<file path="config.mk">
export PLATFORM = asap7
export DESIGN_NAME = body_state_bank
export DESIGN_NICKNAME = d
export VERILOG_FILES = /design/src/rtl/body_state_bank.sv
export SDC_FILE = /design/constraint.sdc
export NUM_CORES = 1
export LEC_CHECK = 0
export BUFFER_PORTS_ARGS = -buffer_cell BUFx2_ASAP7_75t_R
export CAP_MARGIN = 10
export CORE_MARGIN = 1.5
export CORE_UTILIZATION = 60
export CORNER = TC
export CTS_BUF_LIST = BUFx8_ASAP7_75t_R
export DETAILED_ROUTE_END_ITERATION = 10
export GPL_TIMING_DRIVEN = 0
export PLACE_DENSITY = 0.79
export SLEW_MARGIN = 20
export SYNTH_ARGS = -nofsm -noshare
export SYNTH_HDL_FRONTEND = slang
export SYNTH_SLANG_ARGS = --single-unit
</file>
<file path="constraint.sdc">
# times in ps, capacitances in fF
create_clock -name clk -period 370 [get_ports clk]
set_input_delay 37 -clock clk [delete_from_list [all_inputs] [get_ports clk]]
set_output_delay 37 -clock clk [all_outputs]
set_load 3 [all_outputs]
</file>
<file path="src/rtl/body_state_bank.sv">
// rtl/body_state_bank.sv - per-body state store with init sequencer, random R/W port and streaming scan
// Optional macro BODY_SCAN_SKIP_DEAD_EN: scan skips slots whose alive flag is clear.
module body_state_bank #(
    parameter int NUM_BODIES   = 11,
    parameter int IDX_W        = $clog2(NUM_BODIES),
    parameter int POS_W        = 19,
    parameter int RAD_W        = 10,
    parameter int TYPE_W       = 2,
    parameter int DEFAULT_TYPE = 1
) (
    input  logic              clk,
    input  logic              rst,
    input  logic              init_req,
    output logic              busy,
    input  logic              wr_en,
    input  logic [IDX_W-1:0]  wr_idx,
    input  logic [3:0]        wr_mask,
    input  logic [POS_W-1:0]  wr_pos_x,
    input  logic [POS_W-1:0]  wr_pos_y,
    input  logic [RAD_W-1:0]  wr_rad,
    input  logic [TYPE_W-1:0] wr_type,
    input  logic              wr_alive,
    input  logic              rd_en,
    input  logic [IDX_W-1:0]  rd_idx,
    output logic              rd_valid,
    output logic              rd_err,
    output logic [POS_W-1:0]  rd_pos_x,
    output logic [POS_W-1:0]  rd_pos_y,
    output logic [RAD_W-1:0]  rd_rad,
    output logic [TYPE_W-1:0] rd_type,
    output logic              rd_alive,
    input  logic              scan_start,
    output logic              scan_valid,
    input  logic              scan_ready,
    output logic [IDX_W-1:0]  scan_idx,
    output logic [POS_W-1:0]  scan_pos_x,
    output logic [POS_W-1:0]  scan_pos_y,
    output logic [RAD_W-1:0]  scan_rad,
    output logic [TYPE_W-1:0] scan_type,
    output logic              scan_alive,
    output logic              scan_done
);
    localparam int CNT_W = IDX_W + 1;
    localparam logic [CNT_W-1:0] NB      = CNT_W'(NUM_BODIES);
    localparam logic [CNT_W-1:0] NB_LAST = CNT_W'(NUM_BODIES - 1);

    typedef enum logic [1:0] {ST_INIT, ST_IDLE, ST_SCAN} state_t;

    state_t            state_q, state_d;
    logic [CNT_W-1:0]  ptr_q, ptr_d;

    logic [POS_W-1:0]  pos_x_mem [NUM_BODIES];
    logic [POS_W-1:0]  pos_y_mem [NUM_BODIES];
    logic [RAD_W-1:0]  rad_mem   [NUM_BODIES];
    logic [TYPE_W-1:0] type_mem  [NUM_BODIES];
    logic              alive_mem [NUM_BODIES];

    logic              mem_we;
    logic [IDX_W-1:0]  mem_idx;
    logic [3:0]        mem_mask;
    logic [POS_W-1:0]  mem_pos_x, mem_pos_y;
    logic [RAD_W-1:0]  mem_rad;
    logic [TYPE_W-1:0] mem_type;
    logic              mem_alive;

    logic              rd_valid_q, rd_valid_d, rd_err_q, rd_err_d;
    logic [POS_W-1:0]  rd_pos_x_q, rd_pos_x_d, rd_pos_y_q, rd_pos_y_d;
    logic [RAD_W-1:0]  rd_rad_q, rd_rad_d;
    logic [TYPE_W-1:0] rd_type_q, rd_type_d;
    logic              rd_alive_q, rd_alive_d;

    logic              scan_valid_q, scan_valid_d, scan_done_q, scan_done_d;
    logic [IDX_W-1:0]  scan_idx_q, scan_idx_d;
    logic [POS_W-1:0]  scan_pos_x_q, scan_pos_x_d, scan_pos_y_q, scan_pos_y_d;
    logic [RAD_W-1:0]  scan_rad_q, scan_rad_d;
    logic [TYPE_W-1:0] scan_type_q, scan_type_d;
    logic              scan_alive_q, scan_alive_d;

    logic              wr_ok, rd_ok, rd_in_range, wr_hit, load_beat;
    logic [IDX_W-1:0]  scan_slot;
    logic              slot_eligible, beat_alive;

    assign wr_ok       = (state_q != ST_INIT) && wr_en && ({1'b0, wr_idx} < NB);
    assign rd_ok       = (state_q != ST_INIT) && rd_en;
    assign rd_in_range = ({1'b0, rd_idx} < NB);
    assign wr_hit      = wr_ok && (wr_idx == rd_idx);
    assign scan_slot   = ptr_q[IDX_W-1:0];

`ifdef BODY_SCAN_SKIP_DEAD_EN
    assign slot_eligible = alive_mem[scan_slot];
    assign beat_alive    = 1'b1;
`else
    assign slot_eligible = 1'b1;
    assign beat_alive    = alive_mem[scan_slot];
`endif

    always_comb begin
        state_d      = state_q;
        ptr_d        = ptr_q;
        mem_we       = 1'b0;
        mem_idx      = '0;
        mem_mask     = '0;
        mem_pos_x    = '0;
        mem_pos_y    = '0;
        mem_rad      = '0;
        mem_type     = '0;
        mem_alive    = 1'b0;
        rd_valid_d   = 1'b0;
        rd_err_d     = 1'b0;
        rd_pos_x_d   = rd_pos_x_q;
        rd_pos_y_d   = rd_pos_y_q;
        rd_rad_d     = rd_rad_q;
        rd_type_d    = rd_type_q;
        rd_alive_d   = rd_alive_q;
        scan_valid_d = scan_valid_q;
        scan_done_d  = 1'b0;
        scan_idx_d   = scan_idx_q;
        scan_pos_x_d = scan_pos_x_q;
        scan_pos_y_d = scan_pos_y_q;
        scan_rad_d   = scan_rad_q;
        scan_type_d  = scan_type_q;
        scan_alive_d = scan_alive_q;
        load_beat    = 1'b0;

        if (wr_ok) begin
            mem_we    = 1'b1;
            mem_idx   = wr_idx;
            mem_mask  = wr_mask;
            mem_pos_x = wr_pos_x;
            mem_pos_y = wr_pos_y;
            mem_rad   = wr_rad;
            mem_type  = wr_type;
            mem_alive = wr_alive;
        end

        // Write-first: a same-slot write in this cycle overrides the stored field.
        if (rd_ok) begin
            rd_valid_d = 1'b1;
            if (rd_in_range) begin
                rd_pos_x_d = (wr_hit && wr_mask[0]) ? wr_pos_x : pos_x_mem[rd_idx];
                rd_pos_y_d = (wr_hit && wr_mask[0]) ? wr_pos_y : pos_y_mem[rd_idx];
                rd_rad_d   = (wr_hit && wr_mask[1]) ? wr_rad   : rad_mem[rd_idx];
                rd_type_d  = (wr_hit && wr_mask[2]) ? wr_type  : type_mem[rd_idx];
                rd_alive_d = (wr_hit && wr_mask[3]) ? wr_alive : alive_mem[rd_idx];
            end else begin
                rd_err_d   = 1'b1;
                rd_pos_x_d = '0;
                rd_pos_y_d = '0;
                rd_rad_d   = '0;
                rd_type_d  = '0;
                rd_alive_d = 1'b0;
            end
        end

        case (state_q)
            ST_INIT: begin
                mem_we    = 1'b1;
                mem_idx   = ptr_q[IDX_W-1:0];
                mem_mask  = 4'hF;
                mem_type  = TYPE_W'(DEFAULT_TYPE);
                mem_alive = 1'b1;
                if (ptr_q == NB_LAST) begin
                    state_d = ST_IDLE;
                    ptr_d   = '0;
                end else begin
                    ptr_d = ptr_q + 1'b1;
                end
            end
            ST_IDLE: begin
                if (init_req) begin
                    state_d = ST_INIT;
                    ptr_d   = '0;
                end else if (scan_start) begin
                    // Slot 0 is fetched right away so the first beat lands one cycle later.
                    state_d   = ST_SCAN;
                    load_beat = 1'b1;
                end
            end
            ST_SCAN: begin
                if (init_req) begin
                    state_d      = ST_INIT;
                    ptr_d        = '0;
                    scan_valid_d = 1'b0;
                end else if (!scan_valid_q || scan_ready) begin
                    if (ptr_q == NB) begin
                        scan_valid_d = 1'b0;
                        scan_done_d  = 1'b1;
                        state_d      = ST_IDLE;
                        ptr_d        = '0;
                    end else begin
                        load_beat = 1'b1;
                    end
                end
            end
            default: begin
                state_d = ST_INIT;
                ptr_d   = '0;
            end
        endcase

        if (load_beat) begin
            ptr_d        = ptr_q + 1'b1;
            scan_valid_d = slot_eligible;
            if (slot_eligible) begin
                scan_idx_d   = scan_slot;
                scan_pos_x_d = pos_x_mem[scan_slot];
                scan_pos_y_d = pos_y_mem[scan_slot];
                scan_rad_d   = rad_mem[scan_slot];
                scan_type_d  = type_mem[scan_slot];
                scan_alive_d = beat_alive;
            end
        end
    end

    always_ff @(posedge clk) begin
        if (mem_we) begin
            if (mem_mask[0]) begin
                pos_x_mem[mem_idx] <= mem_pos_x;
                pos_y_mem[mem_idx] <= mem_pos_y;
            end
            if (mem_mask[1]) rad_mem[mem_idx]   <= mem_rad;
            if (mem_mask[2]) type_mem[mem_idx]  <= mem_type;
            if (mem_mask[3]) alive_mem[mem_idx] <= mem_alive;
        end
    end

    always_ff @(posedge clk or negedge rst) begin
        if (!rst) begin
            state_q      <= ST_INIT;
            ptr_q        <= '0;
            rd_valid_q   <= 1'b0;
            rd_err_q     <= 1'b0;
            rd_pos_x_q   <= '0;
            rd_pos_y_q   <= '0;
            rd_rad_q     <= '0;
            rd_type_q    <= '0;
            rd_alive_q   <= 1'b0;
            scan_valid_q <= 1'b0;
            scan_done_q  <= 1'b0;
            scan_idx_q   <= '0;
            scan_pos_x_q <= '0;
            scan_pos_y_q <= '0;
            scan_rad_q   <= '0;
            scan_type_q  <= '0;
            scan_alive_q <= 1'b0;
        end else begin
            state_q      <= state_d;
            ptr_q        <= ptr_d;
            rd_valid_q   <= rd_valid_d;
            rd_err_q     <= rd_err_d;
            rd_pos_x_q   <= rd_pos_x_d;
            rd_pos_y_q   <= rd_pos_y_d;
            rd_rad_q     <= rd_rad_d;
            rd_type_q    <= rd_type_d;
            rd_alive_q   <= rd_alive_d;
            scan_valid_q <= scan_valid_d;
            scan_done_q  <= scan_done_d;
            scan_idx_q   <= scan_idx_d;
            scan_pos_x_q <= scan_pos_x_d;
            scan_pos_y_q <= scan_pos_y_d;
            scan_rad_q   <= scan_rad_d;
            scan_type_q  <= scan_type_d;
            scan_alive_q <= scan_alive_d;
        end
    end

    assign busy       = (state_q == ST_INIT);
    assign rd_valid   = rd_valid_q;
    assign rd_err     = rd_err_q;
    assign rd_pos_x   = rd_pos_x_q;
    assign rd_pos_y   = rd_pos_y_q;
    assign rd_rad     = rd_rad_q;
    assign rd_type    = rd_type_q;
    assign rd_alive   = rd_alive_q;
    assign scan_valid = scan_valid_q;
    assign scan_done  = scan_done_q;
    assign scan_idx   = scan_idx_q;
    assign scan_pos_x = scan_pos_x_q;
    assign scan_pos_y = scan_pos_y_q;
    assign scan_rad   = scan_rad_q;
    assign scan_type  = scan_type_q;
    assign scan_alive = scan_alive_q;

endmodule

</file>
### Yosys cells after proc, flatten, opt, wreduce, memory -nomap -nowiden

Memories as Yosys holds them, arrays and structs flattened. A register that Yosys moved wholly into a read port is not among the register bits.
Cells that the tools add are included.

| storage, ports and cells | value |
|---|---|
| flip-flop bits (word level) | 66 |
| output and inout port bits | 111 |
| memories kept | 5 |
| memory bits (writable) | 561 |
| input port bits | 70 |
| logic and storage cells | 122 |

| operators by class | value |
|---|---|
| add/subtract/negate cells | 1 |
| order comparisons | 2 |
| multiplexer cells | 67 |
| eq/ne operators | 12 |
| reductions and logical operators | 23 |

Memory list:

| name | depth | width | read ports | clocked after Yosys merged registers in | write ports | RTL line | source |
|---|---|---|---|---|---|---|---|
| pos_x_mem | 11 | 19 | 2 | 1 | 1 | 52 | `logic [POS_W-1:0] pos_x_mem [NUM_BODIES];` |
| pos_y_mem | 11 | 19 | 2 | 1 | 1 | 53 | `logic [POS_W-1:0] pos_y_mem [NUM_BODIES];` |
| rad_mem | 11 | 10 | 2 | 1 | 1 | 54 | `logic [RAD_W-1:0] rad_mem [NUM_BODIES];` |
| type_mem | 11 | 2 | 2 | 1 | 1 | 55 | `logic [TYPE_W-1:0] type_mem [NUM_BODIES];` |
| alive_mem | 11 | 1 | 2 | 1 | 1 | 56 | `logic alive_mem [NUM_BODIES];` |

Operators by type and width:

| operator | count |
|---|---|
| 2-to-1 mux 19 bit | 6 |
| 2-to-1 mux 1 bit | 35 |
| 2-to-1 mux 10 bit | 3 |
| 2-to-1 mux 5 bit | 6 |
| 2-to-1 mux 2 bit | 10 |
| 2-to-1 mux 4 bit | 4 |
| one-hot mux 5 bit (3 select lines) | 1 |
| inequality test 3 bit (second input constant) | 4 |
| equality test 5 x 4 -> 1 bit (second input constant) | 2 |
| logical AND 1 bit | 8 |
| < comparator 4 bit (second input constant) | 2 |
| inequality test 4 bit (second input constant) | 2 |
| logical NOT 1 bit | 6 |
| one-hot mux 2 bit (3 select lines) | 1 |
| AND reduction 3 bit | 2 |
| nonzero test 3 bit | 2 |
| adder 5 x 1 -> 5 bit (second input constant) | 1 |
| equality test 4 bit | 1 |
| AND reduction 4 bit | 1 |
| nonzero test 2 bit | 2 |
| equality test 2 x 1 -> 1 bit (second input constant) | 1 |
| equality test 2 bit (second input constant) | 1 |
| logical NOT 2 bit | 1 |
| inequality test 2 x 1 -> 1 bit (second input constant) | 1 |
| other kinds (2) | 2 |

### Longest topological paths before layout

Gate-level depths: netlist (run 1).

| logic depth | value |
|---|---|
| word-level depth | 8 |
| mapped depth | 11 |
| gate-level depth less buffers | 7 |

### Least setup slack after synthesis (run 1)

Ideal clock, no wire load.

| path | value |
|---|---|
| path kind | flip-flop to flip-flop |
| start | reg state_q[1] |
| end | reg rd_rad_q[7] (netlist: rd_rad[7]) |
| stages on the path, launching flop included | 9 |
| setup time | 27.1 ps |
| data arrival time | 301.1 ps |
| period minus slack after synthesis | 328.3 ps |
| path slack | 41.7 ps |
| path through | DFFASRHQNx1 > BUFx6f > NAND2x2 > OA211x2 > AND5x2 > NAND2x1 > BUFx6f > OA211x2 > OAI22x1 |

| on the way | value |
|---|---|
| word-level cells in the longest chain between the ends | 7 |

RTL lines:

| item | RTL line | source |
|---|---|---|
| start, declared | 49 | `state_t state_q, state_d;` |
| start signal, assigned | 247 | `state_q <= state_d;` |
| nonzero test 2 bit (*) | 83, 84 |  |
| logical AND 1 bit (2 in a row) | 83 | `assign wr_ok = (state_q != ST_INIT) && wr_en && ({1'b0, wr_idx} < NB);` |
| logical AND 1 bit | 86 | `assign wr_hit = wr_ok && (wr_idx == rd_idx);` |
| logical AND 1 bit | 142 | `rd_rad_d = (wr_hit && wr_mask[1]) ? wr_rad : rad_mem[rd_idx];` |
| 2-to-1 mux 10 bit | 142 |  |
| 2-to-1 mux 10 bit | 139 | `if (rd_in_range) begin` |
| end signal, assigned | 253 | `rd_rad_q <= rd_rad_d;` |
| end, declared | 68 | `logic [RAD_W-1:0] rd_rad_q, rd_rad_d;` |

Mark *: on every way between the ends. The rest lies on a longest branch, timed or not.
A chain may end at the register's enable or synchronous reset.

### Worst setup path in the final report (run 1)

| path | value |
|---|---|
| start | reg ptr_q[0] |
| end | reg scan_pos_x_q[5] (netlist: scan_pos_x[5]), read port of pos_x_mem |

| on the way | value |
|---|---|
| word-level cells in the longest chain between the ends | 5 |

RTL lines:

| item | RTL line | source |
|---|---|---|
| start, declared | 50 | `logic [CNT_W-1:0] ptr_q, ptr_d;` |
| start signal, assigned | 248 | `ptr_q <= ptr_d;` |
| equality test 5 x 4 -> 1 bit | 185 | `if (ptr_q == NB) begin` |
| 2-to-1 mux 1 bit | 185 |  |
| 2-to-1 mux 1 bit | 184 | `end else if (!scan_valid_q \|\| scan_ready) begin` |
| 2-to-1 mux 1 bit | 180 | `if (init_req) begin` |
| one-hot mux 1 bit (2 select lines) | 155 | `case (state_q)` |
| end, declared | 74 | `logic [POS_W-1:0] scan_pos_x_q, scan_pos_x_d, scan_pos_y_q, scan_pos_y_d;` |

Several ways; a longest one is shown, not always the timed one.

==> flow_metrics.env, run 1 <==
export IMPL_vdd_drop_max_mv=8.34
export IMPL_crit_start="ptr_q[0]"
export IMPL_core_area_um2=921
export IMPL_worstHoldPathType="in -> reg"
export IMPL_post_route_period_util=1.01
export IMPL_h_tree_depth=3
export IMPL_drive_gt1_frac=0.367
export IMPL_rsz0062_at_grt="yes"
export IMPL_maxCapViolCount=0
export IMPL_grt_pass1_wl_um=25200
export IMPL_dieHeight_um=33.5
export IMPL_setup_violations=1
export IMPL_fmax_ghz=2.68
export IMPL_dp_slack_ps=-31.8
export IMPL_synthArstFlopShare=0.173
export IMPL_ant_nets=0
export IMPL_synth_ff_type="DFFHQNx1"
export IMPL_vias_per_cell=8.45
export IMPL_r2r_start="ptr_q[0]"
export IMPL_hold_worst_slack_ps=5.62
export IMPL_finalNetCount=5241
export IMPL_cp_slowest_cell="DFFASRHQNx1"
export IMPL_grtUsagem4=0.0980
export IMPL_path_cells="BUFx2 -> BUFx2 -> BUFx3 -> NAND2x1 -> OA211x2 -> OR3x1 -> AO21x1 -> AO21x1 -> OA21x2"
export IMPL_worst_path_largest_cell_delay_ps=61
export IMPL_seq_area_frac_synth=0.373
export IMPL_grt_pass1_vias=39629
export IMPL_crit_arrival_ps=463
export IMPL_grtUsagem2=0.413
export IMPL_overflow=0
export IMPL_clk_pin_slew_ps=15
export IMPL_outcome="complete, but fails checks"
export IMPL_synth_distinct_cells=43
export IMPL_grt_total_usage=0.188
export IMPL_via_count=46642
export IMPL_start_util=0.605
export IMPL_tightest_slew_ps=132
export IMPL_portBuffers=174
export IMPL_cp_max_fo=10
export IMPL_worstSetupPathType="reg -> reg"
export IMPL_synthCells=4617
export IMPL_synth_warnings=1
export IMPL_hpwl_um=13300
export IMPL_drt_iter0_markers=1099
export IMPL_avgSynthCellArea_um2=0.121
export IMPL_cts_root_buf="BUFx8"
export IMPL_fill_cells=4975
export IMPL_ys_ff_latch=678
export IMPL_clk_latency_ps=98
export IMPL_firstDrtPassIters=5
export IMPL_cp_required_ps=460
export IMPL_grt_max_degree=47
export IMPL_worst_slack_ps=-2.71
export IMPL_dieArea_um2=1120
export IMPL_multi_input_comb_area_um2=299
export IMPL_busiest_layer="M2"
export IMPL_drv_slew=0
export IMPL_min_from="wr_pos_y[0]"
export IMPL_ios=181
export IMPL_use_m3=0.365
export IMPL_antenna_cells=0
export IMPL_power_density_nw_per_um2=23400
export IMPL_cts_buffers=82
export IMPL_hold_violations=0
export IMPL_detail_route_wl_per_cell_um=3.30
export IMPL_slew_headroom=0.588
export IMPL_violations="setup timing"
export IMPL_endpoint_kind="flip-flop"
export IMPL_rows=112
export IMPL_area_delta_synth_final_pct=11.5
export IMPL_post_route_min_period_ps=373
export IMPL_drcViolationCount=0
export IMPL_gp_congestion=0.668
export IMPL_tns_ps=-2.71
export IMPL_die_x_um=33.5
export IMPL_cts_tree="built"
export IMPL_p_leak_nw=520
export IMPL_fin_cells=5517
export IMPL_mappedNetlistArea_um2=557
export IMPL_clockBufferDepth=3
export IMPL_drt_total_wl_um=18200
export IMPL_start_kind="flip-flop"
export IMPL_seq_area_um2=208
export IMPL_clkSinkCount=678
export IMPL_clock_skew_ps=7.11
export IMPL_dp_cells=5190
==> registers in the layout, indices dropped and copies added (netlist names), 4 cells and up <==
name	flops
pos_x_mem	209
rd_pos_x	19
ptr_q	5
scan_idx	4
scan_pos_x	19
rad_mem	110
type_mem	22
scan_rad	10
rd_pos_y	19
pos_y_mem	209
scan_pos_y	19
rd_rad	10
alive_mem	11
==> what timing repair did <==
action | 4_1_cts | 5_1_grt
hold endpoints to repair | 193 | 0
setup endpoints to repair | 239 | 331
setup buffers | 6 | 8
pin swaps | 2 | 5
hold buffers | 165 | 0
resized for setup | 35 | 67
==> layout make-up <==
type / count / share of cell area
buffer: 425 / 0.0571
timing repair buffer: 355 / 0.0436
clock inverter: 39 / 0.00319
inverter: 400 / 0.0282
tie: 117 / 0.00823
multi-input combinational: 3112 / 0.481
tap: 281 / 0.0132
clock buffer: 110 / 0.0310
sequential: 678 / 0.335
==> worst max-delay path, delay by kind of cell, from the launching register on <==
family / cells / cell delay, ps
AOI/OAI and AO/OA: 4 / 118
buffers and inverters: 3 / 130
DFF: 1 / 61
and+or+nand+nor: 2 / 44
==> metal layers <==
| layer | wire length, um | vias up |
|---|---|---|
| M1 | - | 16454 |
| M2 | 5480 | 24895 |
| M5 | 665 | 48 |
| M4 | 3680 | 603 |
| M7 | 0 | - |
| M3 | 8290 | 4642 |
| M6 | 99 | 0 |
==> per-stage QoR <==
| step | util | area, um2 | total power, mW |
|---|---|---|---|
| global route | 0.675 | 621 | 14.9 |
| global placement | 0.633 | 583 | 12.4 |
| floorplan | - | 562 | 11.1 |
| CTS | 0.672 | 619 | 14.3 |
| detailed placement | 0.634 | 584 | 12.4 |
| finish | 0.675 | 621 | 14.6 |
==> logic make-up after synthesis <==
logic type / after synthesis / share of synthesized area
compound gates: 1606 / 0.296
xor+xnor: 4 / 0.00115
buf+inv: 826 / 0.0914
flops: 678 / 0.373
other cells: 1 / 0.0000785
simple gates: 1502 / 0.238
==> synthesized netlist by cell type, types with 2 or more instances <==
cell | instances | area (um2)
OA21x2 | 306 | 31.2
AOI21x1 | 12 | 1.40
AO211x2 | 2 | 0.467
BUFx12f | 2 | 0.525
INVx2 | 2 | 0.117
AO21x1 | 719 | 62.9
AO21x2 | 2 | 0.204
DFFASRHQNx1 | 117 | 44.4
OA211x2 | 317 | 37.0
AND2x4 | 4 | 0.583
AO221x1 | 2 | 0.292
OR3x1 | 225 | 19.7
AO22x1 | 97 | 12.7
OAI21x1 | 90 | 10.5
AND3x1 | 17 | 1.49
NAND2x1 | 526 | 46.0
AND5x1 | 5 | 0.583
NOR2x1 | 344 | 30.1
AND2x2 | 356 | 31.1
BUFx3 | 27 | 2.36
INVx1 | 398 | 17.4
XNOR2x2 | 4 | 0.642
OAI22x1 | 48 | 7.00
BUFx4f | 7 | 0.816
OR4x1 | 7 | 0.714
BUFx2 | 373 | 27.2
DFFHQNx1 | 561 | 164
AO32x1 | 5 | 0.583
AOI22x1 | 2 | 0.292
BUFx6f | 17 | 2.48
NAND2x2 | 3 | 0.437
OR2x2 | 9 | 0.787
==> cells in the final DEF (no fill, tap or decap), types with 3 or more instances in the layout <==
cell type / n
OR3x1: 225
INVx1: 423
OR2x6: 3
INVx2: 12
OA211x2: 317
NAND2x1: 525
AND2x2: 355
DFFHQNx1: 561
OR2x2: 6
OAI21x1: 90
AO32x1: 4
AO21x1: 717
OR4x1: 7
AND2x4: 5
BUFx8: 110
NOR2x1: 344
AO21x2: 4
NAND2x2: 4
OA21x2: 306
TIEHIx1: 117
OAI22x1: 48
BUFx4f: 13
BUFx6f: 29
AOI21x1: 12
BUFx3: 76
XNOR2x2: 4
AND3x1: 17
BUFx2: 653
AND5x1: 4
BUFx12f: 6
AO22x1: 97
DFFASRHQNx1: 117
INVx3: 3
==> where the power goes <==
group	leakage (nW)	total, mW	internal, mW	switching (mW)
combinational	344	7.61	3.78	3.83
clock	27.7	1.85	1.02	0.826
sequential	148	5.10	4.12	0.982
total	520	14.6	8.92	5.63
==> final timing paths <==
| path | to | slack (ps) | cells after the start |
|---|---|---|---|
| worst min-delay path | rd_pos_y[0] | 6 | 5 |
| worst max register to register | scan_pos_x[5] | -3 | 9 |
| worst max-delay path | scan_pos_x[5] | -3 | 9 |
| max in group asynchronous | scan_pos_y[8] | 218 | 6 |
| worst min register to register | rad_mem[5][8] | 53 | 1 |
| min in group asynchronous | scan_rad[9] | 8 | 5 |
(Power assumes the default switching activity.)
==> run 2, diff against run 1 <==
Settings changed: PLACE_DENSITY 0.79 to 0.82.
==> flow_metrics.env, run 2 (synthesis results as in run 1) <==
export IMPL_outcome="complete, but fails checks"
export IMPL_violations="setup timing"
export IMPL_dieArea_um2=1120
export IMPL_clkSinkCount=678
export IMPL_post_route_min_period_ps=378
export IMPL_setup_violations=27
export IMPL_finalNetCount=5238
export IMPL_rows=112
export IMPL_hold_violations=0
export IMPL_overflow=0
export IMPL_grt_max_degree=44
export IMPL_reg2reg_slack_ps=-8
export IMPL_cts_root_buf="BUFx8"
export IMPL_firstDrtPassIters=4
export IMPL_vias_per_cell=8.43
export IMPL_dieHeight_um=33.5
export IMPL_layout_commonest_cell="AO21x1"
export IMPL_cts_buffers=82
export IMPL_clock_skew_ps=7.99
export IMPL_ios=181
export IMPL_drv_slew=0
export IMPL_start_util=0.605
export IMPL_slew_headroom=0.359
export IMPL_die_x_um=33.5
export IMPL_dpl_cell_area_um2=584
export IMPL_antenna_cells=0
export IMPL_endpoint_kind="flip-flop"
export IMPL_start_kind="flip-flop"
export IMPL_portBuffers=174
export IMPL_tns_ps=-67.2
export IMPL_drcViolationCount=0
export IMPL_clk_pin_slew_ps=15
export IMPL_ant_nets=0
export IMPL_reg_largest_list="pos_x_mem: 209 flops, pos_y_mem: 209 flops, rad_mem: 110 flops"
export IMPL_drt_iter0_markers=1162
export IMPL_grt_pass1_wl_um=25100
export IMPL_hpwl_um=13200
export IMPL_detail_route_wl_per_cell_um=3.28
export IMPL_drive_gt1_frac=0.365
export IMPL_cts_tree="built"
export IMPL_p_total_mw=14.5
export IMPL_area_delta_synth_final_pct=11.2
export IMPL_clockBufferDepth=3
export IMPL_rsz0062_at_grt="yes"
export IMPL_worstHoldPathType="in -> reg"
export IMPL_drt_total_wl_um=18100
export IMPL_tightest_slew_ps=205
export IMPL_cp_max_fo=10
export IMPL_p_leak_nw=516
export IMPL_cp_required_ps=460
export IMPL_vdd_drop_max_mv=8.02
export IMPL_worstSetupPathType="reg -> reg"
export IMPL_worst_slack_ps=-8.14
export IMPL_grt_total_usage=0.187
export IMPL_power_density_nw_per_um2=23400
export IMPL_h_tree_depth=3
export IMPL_design_area_um2=620
export IMPL_clk_latency_ps=99
export IMPL_post_route_period_util=1.02
export IMPL_gp_congestion=0.674
export IMPL_fill_cells=4906
export IMPL_fmax_ghz=2.64
export IMPL_core_area_um2=921
export IMPL_final_cell_mix="718 x AO21x1, 674 x BUFx2, 561 x DFFHQNx1"
export IMPL_maxCapViolCount=0
export IMPL_crit_arrival_ps=468
export IMPL_dp_slack_ps=-34.8
export IMPL_grt_pass1_vias=39674
export IMPL_via_count=46500
## run 2: cell types whose count changed in the layout (fill, tap and decap cells not counted), moves of 2 or more
cell / change
BUFx6f: -5
BUFx8: -2
OR2x2: +3
OR2x6: -3
BUFx3: -16
BUFx2: +21
## run 2: worst paths after layout
check / from / endpoint / cells after the start
worst max-delay path: ptr_q[0] / scan_pos_y[16] / 9
worst min-delay path: wr_alive / rd_alive / 5
worst max register to register: ptr_q[0] / scan_pos_y[16] / 9
worst min register to register: rad_mem[5][8] / rad_mem[5][8] / 1
max in group asynchronous: rst / scan_pos_x[8] / 7
min in group asynchronous: rst / rd_pos_y[18] / 6
## run 2: final cells by class
type / instances / area, um2 / share of cell area
multi-input combinational: 3112 / 298 / 0.482
tie: 117 / 5.12 / 0.00826
clock inverter: 40 / 2.04 / 0.00329
sequential: 678 / 208 / 0.336
tap: 281 / 8.19 / 0.0132
buffer: 425 / 34.8 / 0.0562
clock buffer: 108 / 18.9 / 0.0305
inverter: 400 / 17.6 / 0.0283
timing repair buffer: 352 / 26.6 / 0.0430
## run 2: repair_timing
action | CTS | global route
endpoints found under the setup margin | 226 | 268
setup buffers | 4 | 10
hold buffers | 162 | 0
endpoints found under the hold margin | 148 | 0
resized for setup | 27 | 38
pin swaps | 2 | 8
## run 2: report_power, final
group / total [mW] / internal (mW) / switching, mW
sequential: 5.10 / 4.12 / 0.980
clock: 1.82 / 1.01 / 0.819
combinational: 7.56 / 3.75 / 3.81
## run 2: per-layer routing
layer	vias to the layer above	global-route usage	part of all wire	wire length [um]
M1	16447	-	-	-
M2	24603	0.404	0.29	5250
M3	4750	0.365	0.46	8250
M4	642	0.0987	0.21	3760
M5	54	0.0481	0.040	732
M6	4	0.00374	0.0044	80
M7	-	0.000696	0.00044	8
## run 2: critical path, cell delays in order (launching register included)
cell,delay (ps)
DFFASRHQNx1,62
BUFx2,42
BUFx2,46
BUFx3,44
NAND2x1,14
OA211x2,36
OR3x1,30
AO21x1,22
AO21x1,35
OA21x2,27
## run 2: through the flow
stage / util / hold slack [ps] / instances
floorplan: - / 15.8 / 4733
global placement: 0.633 / 51.6 / 5188
detailed placement: 0.634 / 50.4 / 5190
CTS: 0.671 / 0.0494 / 5504
global route: 0.673 / 1.04 / 5513
finish: 0.673 / 3.21 / 5513
==> run 3, diff against run 2 <==
Settings changed: ABC_AREA set to 1.
==> flow_metrics.env, run 3 <==
export IMPL_outcome="complete, but fails checks"
export IMPL_violations="setup timing"
export IMPL_synth_common_cells="753 x INVx1, 745 x NOR2x1, 692 x AO21x1, 620 x NAND2x1, 570 x OAI21x1"
export IMPL_yosysMostFrequentCell="INVx1"
export IMPL_drt_iter0_markers=1315
export IMPL_cp_max_fo=6
export IMPL_hold_violations=0
export IMPL_drcViolationCount=0
export IMPL_p_sw_mw=8.50
export IMPL_final_cell_mix="781 x INVx1, 712 x NOR2x1, 692 x AO21x1"
export IMPL_cts_tree="built"
export IMPL_layout_commonest_cell="INVx1"
export IMPL_dieArea_um2=1360
export IMPL_path_cells="BUFx3 -> INVx3 -> OAI21x1 -> AOI21x1 -> BUFx6f -> AOI21x1 -> NOR2x2 -> NAND3x2 -> BUFx6f -> BUFx12f -> NOR2x1 -> NOR2x1"
export IMPL_grt_pass1_wl_um=33700
export IMPL_drt_total_wl_um=25300
export IMPL_finalNetCount=6545
export IMPL_internal_power_mw=8.60
export IMPL_clk_pin_slew_ps=17
export IMPL_grt_total_usage=0.212
export IMPL_vias_per_cell=8.72
export IMPL_cts_root_buf="BUFx8"
export IMPL_worst_path_largest_cell_delay_ps=67
export IMPL_clock_skew_ps=8.59
export IMPL_p_comb_frac=0.625
export IMPL_seqPwrFrac=0.264
export IMPL_hold_worst_slack_ps=4.59
export IMPL_endpoint_kind="flip-flop"
export IMPL_ios=181
export IMPL_rsz0062_at_grt="yes"
export IMPL_slew_headroom=0.487
export IMPL_clk_latency_ps=103
export IMPL_yosysTopAreaCell="DFFHQNx1"
export IMPL_reg_largest_list="pos_x_mem: 209 flops, pos_y_mem: 209 flops, rad_mem: 110 flops"
export IMPL_p_total_mw=17.1
export IMPL_area_delta_synth_final_pct=13.2
export IMPL_via_count=59807
export IMPL_critical_path_buf_inv_count=5
export IMPL_design_area_um2=780
export IMPL_overflow=0
export IMPL_power_frac_clock=0.110
export IMPL_clkSinkCount=678
export IMPL_cp_required_ps=456
export IMPL_synth_ff_type="DFFHQNx1"
export IMPL_dp_cells=6469
export IMPL_maxCapViolCount=0
export IMPL_power_density_nw_per_um2=21900
export IMPL_cpLargestDelayFamily="buffers and inverters"
export IMPL_grt_pass1_vias=51075
export IMPL_setup_violations=580
export IMPL_synth_top_cell_area_share=0.238
export IMPL_antenna_cells=0
export IMPL_avgSynthCellArea_um2=0.117
export IMPL_ant_nets=0
export IMPL_die_x_um=36.9
export IMPL_netlist_top_cells_area="DFFHQNx1 24%, OAI21x1 9.7%, NOR2x1 9.5%"
export IMPL_tns_ps=-5884
export IMPL_post_route_period_util=1.06
export IMPL_crit_arrival_ps=478
export IMPL_clockBufferDepth=3
export IMPL_p_leak_nw=660
export IMPL_synth_distinct_cells=30
export IMPL_vdd_drop_max_mv=10.9
export IMPL_core_area_um2=1140
export IMPL_hpwl_um=17700
export IMPL_worstHoldPathType="in -> async"
export IMPL_gp_congestion=0.702
export IMPL_dpl_cell_area_um2=717
export IMPL_cts_buffers=85
export IMPL_synthArstFlopShare=0.173
export IMPL_mappedNetlistArea_um2=689
export IMPL_h_tree_depth=3
export IMPL_fmax_ghz=2.55
export IMPL_ys_ff_latch=678
export IMPL_synth_warnings=1
export IMPL_worstSetupPathType="reg -> reg"
export IMPL_rows=125
export IMPL_portBuffers=176
export IMPL_firstDrtPassIters=5
export IMPL_post_route_min_period_ps=393
export IMPL_fin_cells=6857
export IMPL_swShare=0.497
export IMPL_fill_cells=5653
export IMPL_cp_slowest_cell="DFFASRHQNx1"
export IMPL_start_util=0.603
export IMPL_synthCells=5861
export IMPL_dieHeight_um=36.9
export IMPL_detail_route_wl_per_cell_um=3.69
export IMPL_seq_area_frac_synth=0.302
export IMPL_tightest_slew_ps=164
export IMPL_grt_max_degree=44
export IMPL_worst_slack_ps=-22.6
export IMPL_start_kind="flip-flop"
export IMPL_drive_gt1_frac=0.228
export IMPL_drv_slew=0
[run 3: cell count changes after synthesis, moves of 28 or more]
cell     before  now
OA211x2     317    1
NAND2x1     526  620
INVx1       398  753
NOR3x1        0   52
OAI21x1      90  570
AO22x1       97    0
OA21x2      306  278
BUFx2       373  463
AND2x2      356   61
NOR2x1      344  745
NAND3x1       1  323
OR3x1       225    1
AOI21x1      12  475
[run 3: path summary, 6_finish.rpt]
check | slack, ps | from | end | depth (start not counted)
max | -23 | state_q[0] | pos_y_mem[1][11] | 12
min in group clk | 8 | wr_pos_x[6] | rd_pos_x[6] | 6
min | 5 | rst | rd_pos_y[10] | 5
min reg2reg | 66 | pos_y_mem[3][8] | pos_y_mem[3][8] | 3
max reg2reg | -23 | state_q[0] | pos_y_mem[1][11] | 12
max in group asynchronous | 221 | rst | scan_pos_x[15] | 7
[run 3: per-stage QoR]
step	worst slack [ps]	util
floorplan	18.3	-
global placement	-70.5	0.626
finish	-22.6	0.682
global route	-25.4	0.682
CTS	-1.47	0.668
detailed placement	-69.8	0.627
[run 3: metal layers]
metal	global-route usage	wire length (um)
M7	0.00314	66
M6	0.0000456	156
M5	0.0974	2000
M4	0.112	5220
M3	0.412	11400
M2	0.421	6470
[run 3: power by group through the flow]
stage                     sequential (mW)  combinational [mW]  clock, mW
final                                4.52                10.7       1.89
after global routing                 4.56                10.8       1.92
after CTS                            4.50                10.0       1.85
after detailed placement             4.58                9.54          0
after global placement               4.56                9.43          0
after floorplan                      4.49                7.74          0
[run 3: worst reg2reg max path: stages, from the launching register on]
cell and delay, ps:
DFFASRHQNx1 67, BUFx3 28, INVx3 10, OAI21x1 18, AOI21x1 24, BUFx6f 31
AOI21x1 36, NOR2x2 41, NAND3x2 29, BUFx6f 32, BUFx12f 28, NOR2x1 19
NOR2x1 13
[run 3: layout make-up]
type                            instances  area (um2)  share of cell area
Buffer                                530        53.2              0.0682
Clock buffer                          109        19.1              0.0245
Sequential cell                       678         208               0.267
Tie cell                              117        5.12             0.00656
Timing Repair Buffer                  410        36.8              0.0472
Inverter                              753        33.1              0.0424
Tap cell                              313        9.13              0.0117
Clock inverter                         47        2.30             0.00295
Multi-Input combinational cell       3900         413               0.530
[run 3: what timing repair did]
action / in CTS / in global routing
pin swaps: 29 / 83
hold buffers: 113 / 0
resized for setup: 297 / 251
cloned: 8 / 17
endpoints found under the hold margin: 192 / 0
endpoints found under the setup margin: 609 / 604
setup buffers: 61 / 35
[run 3: logic make-up after synthesis]
logic type | after synthesis | synth area share
flip-flops | 678 | 0.302
AO/OA/AOI/OAI | 2069 | 0.318
XOR/XNOR | 8 | 0.00186
other | 1 | 0.0000635
AND/OR/NAND/NOR | 1821 | 0.272
buffers and inverters | 1284 | 0.106
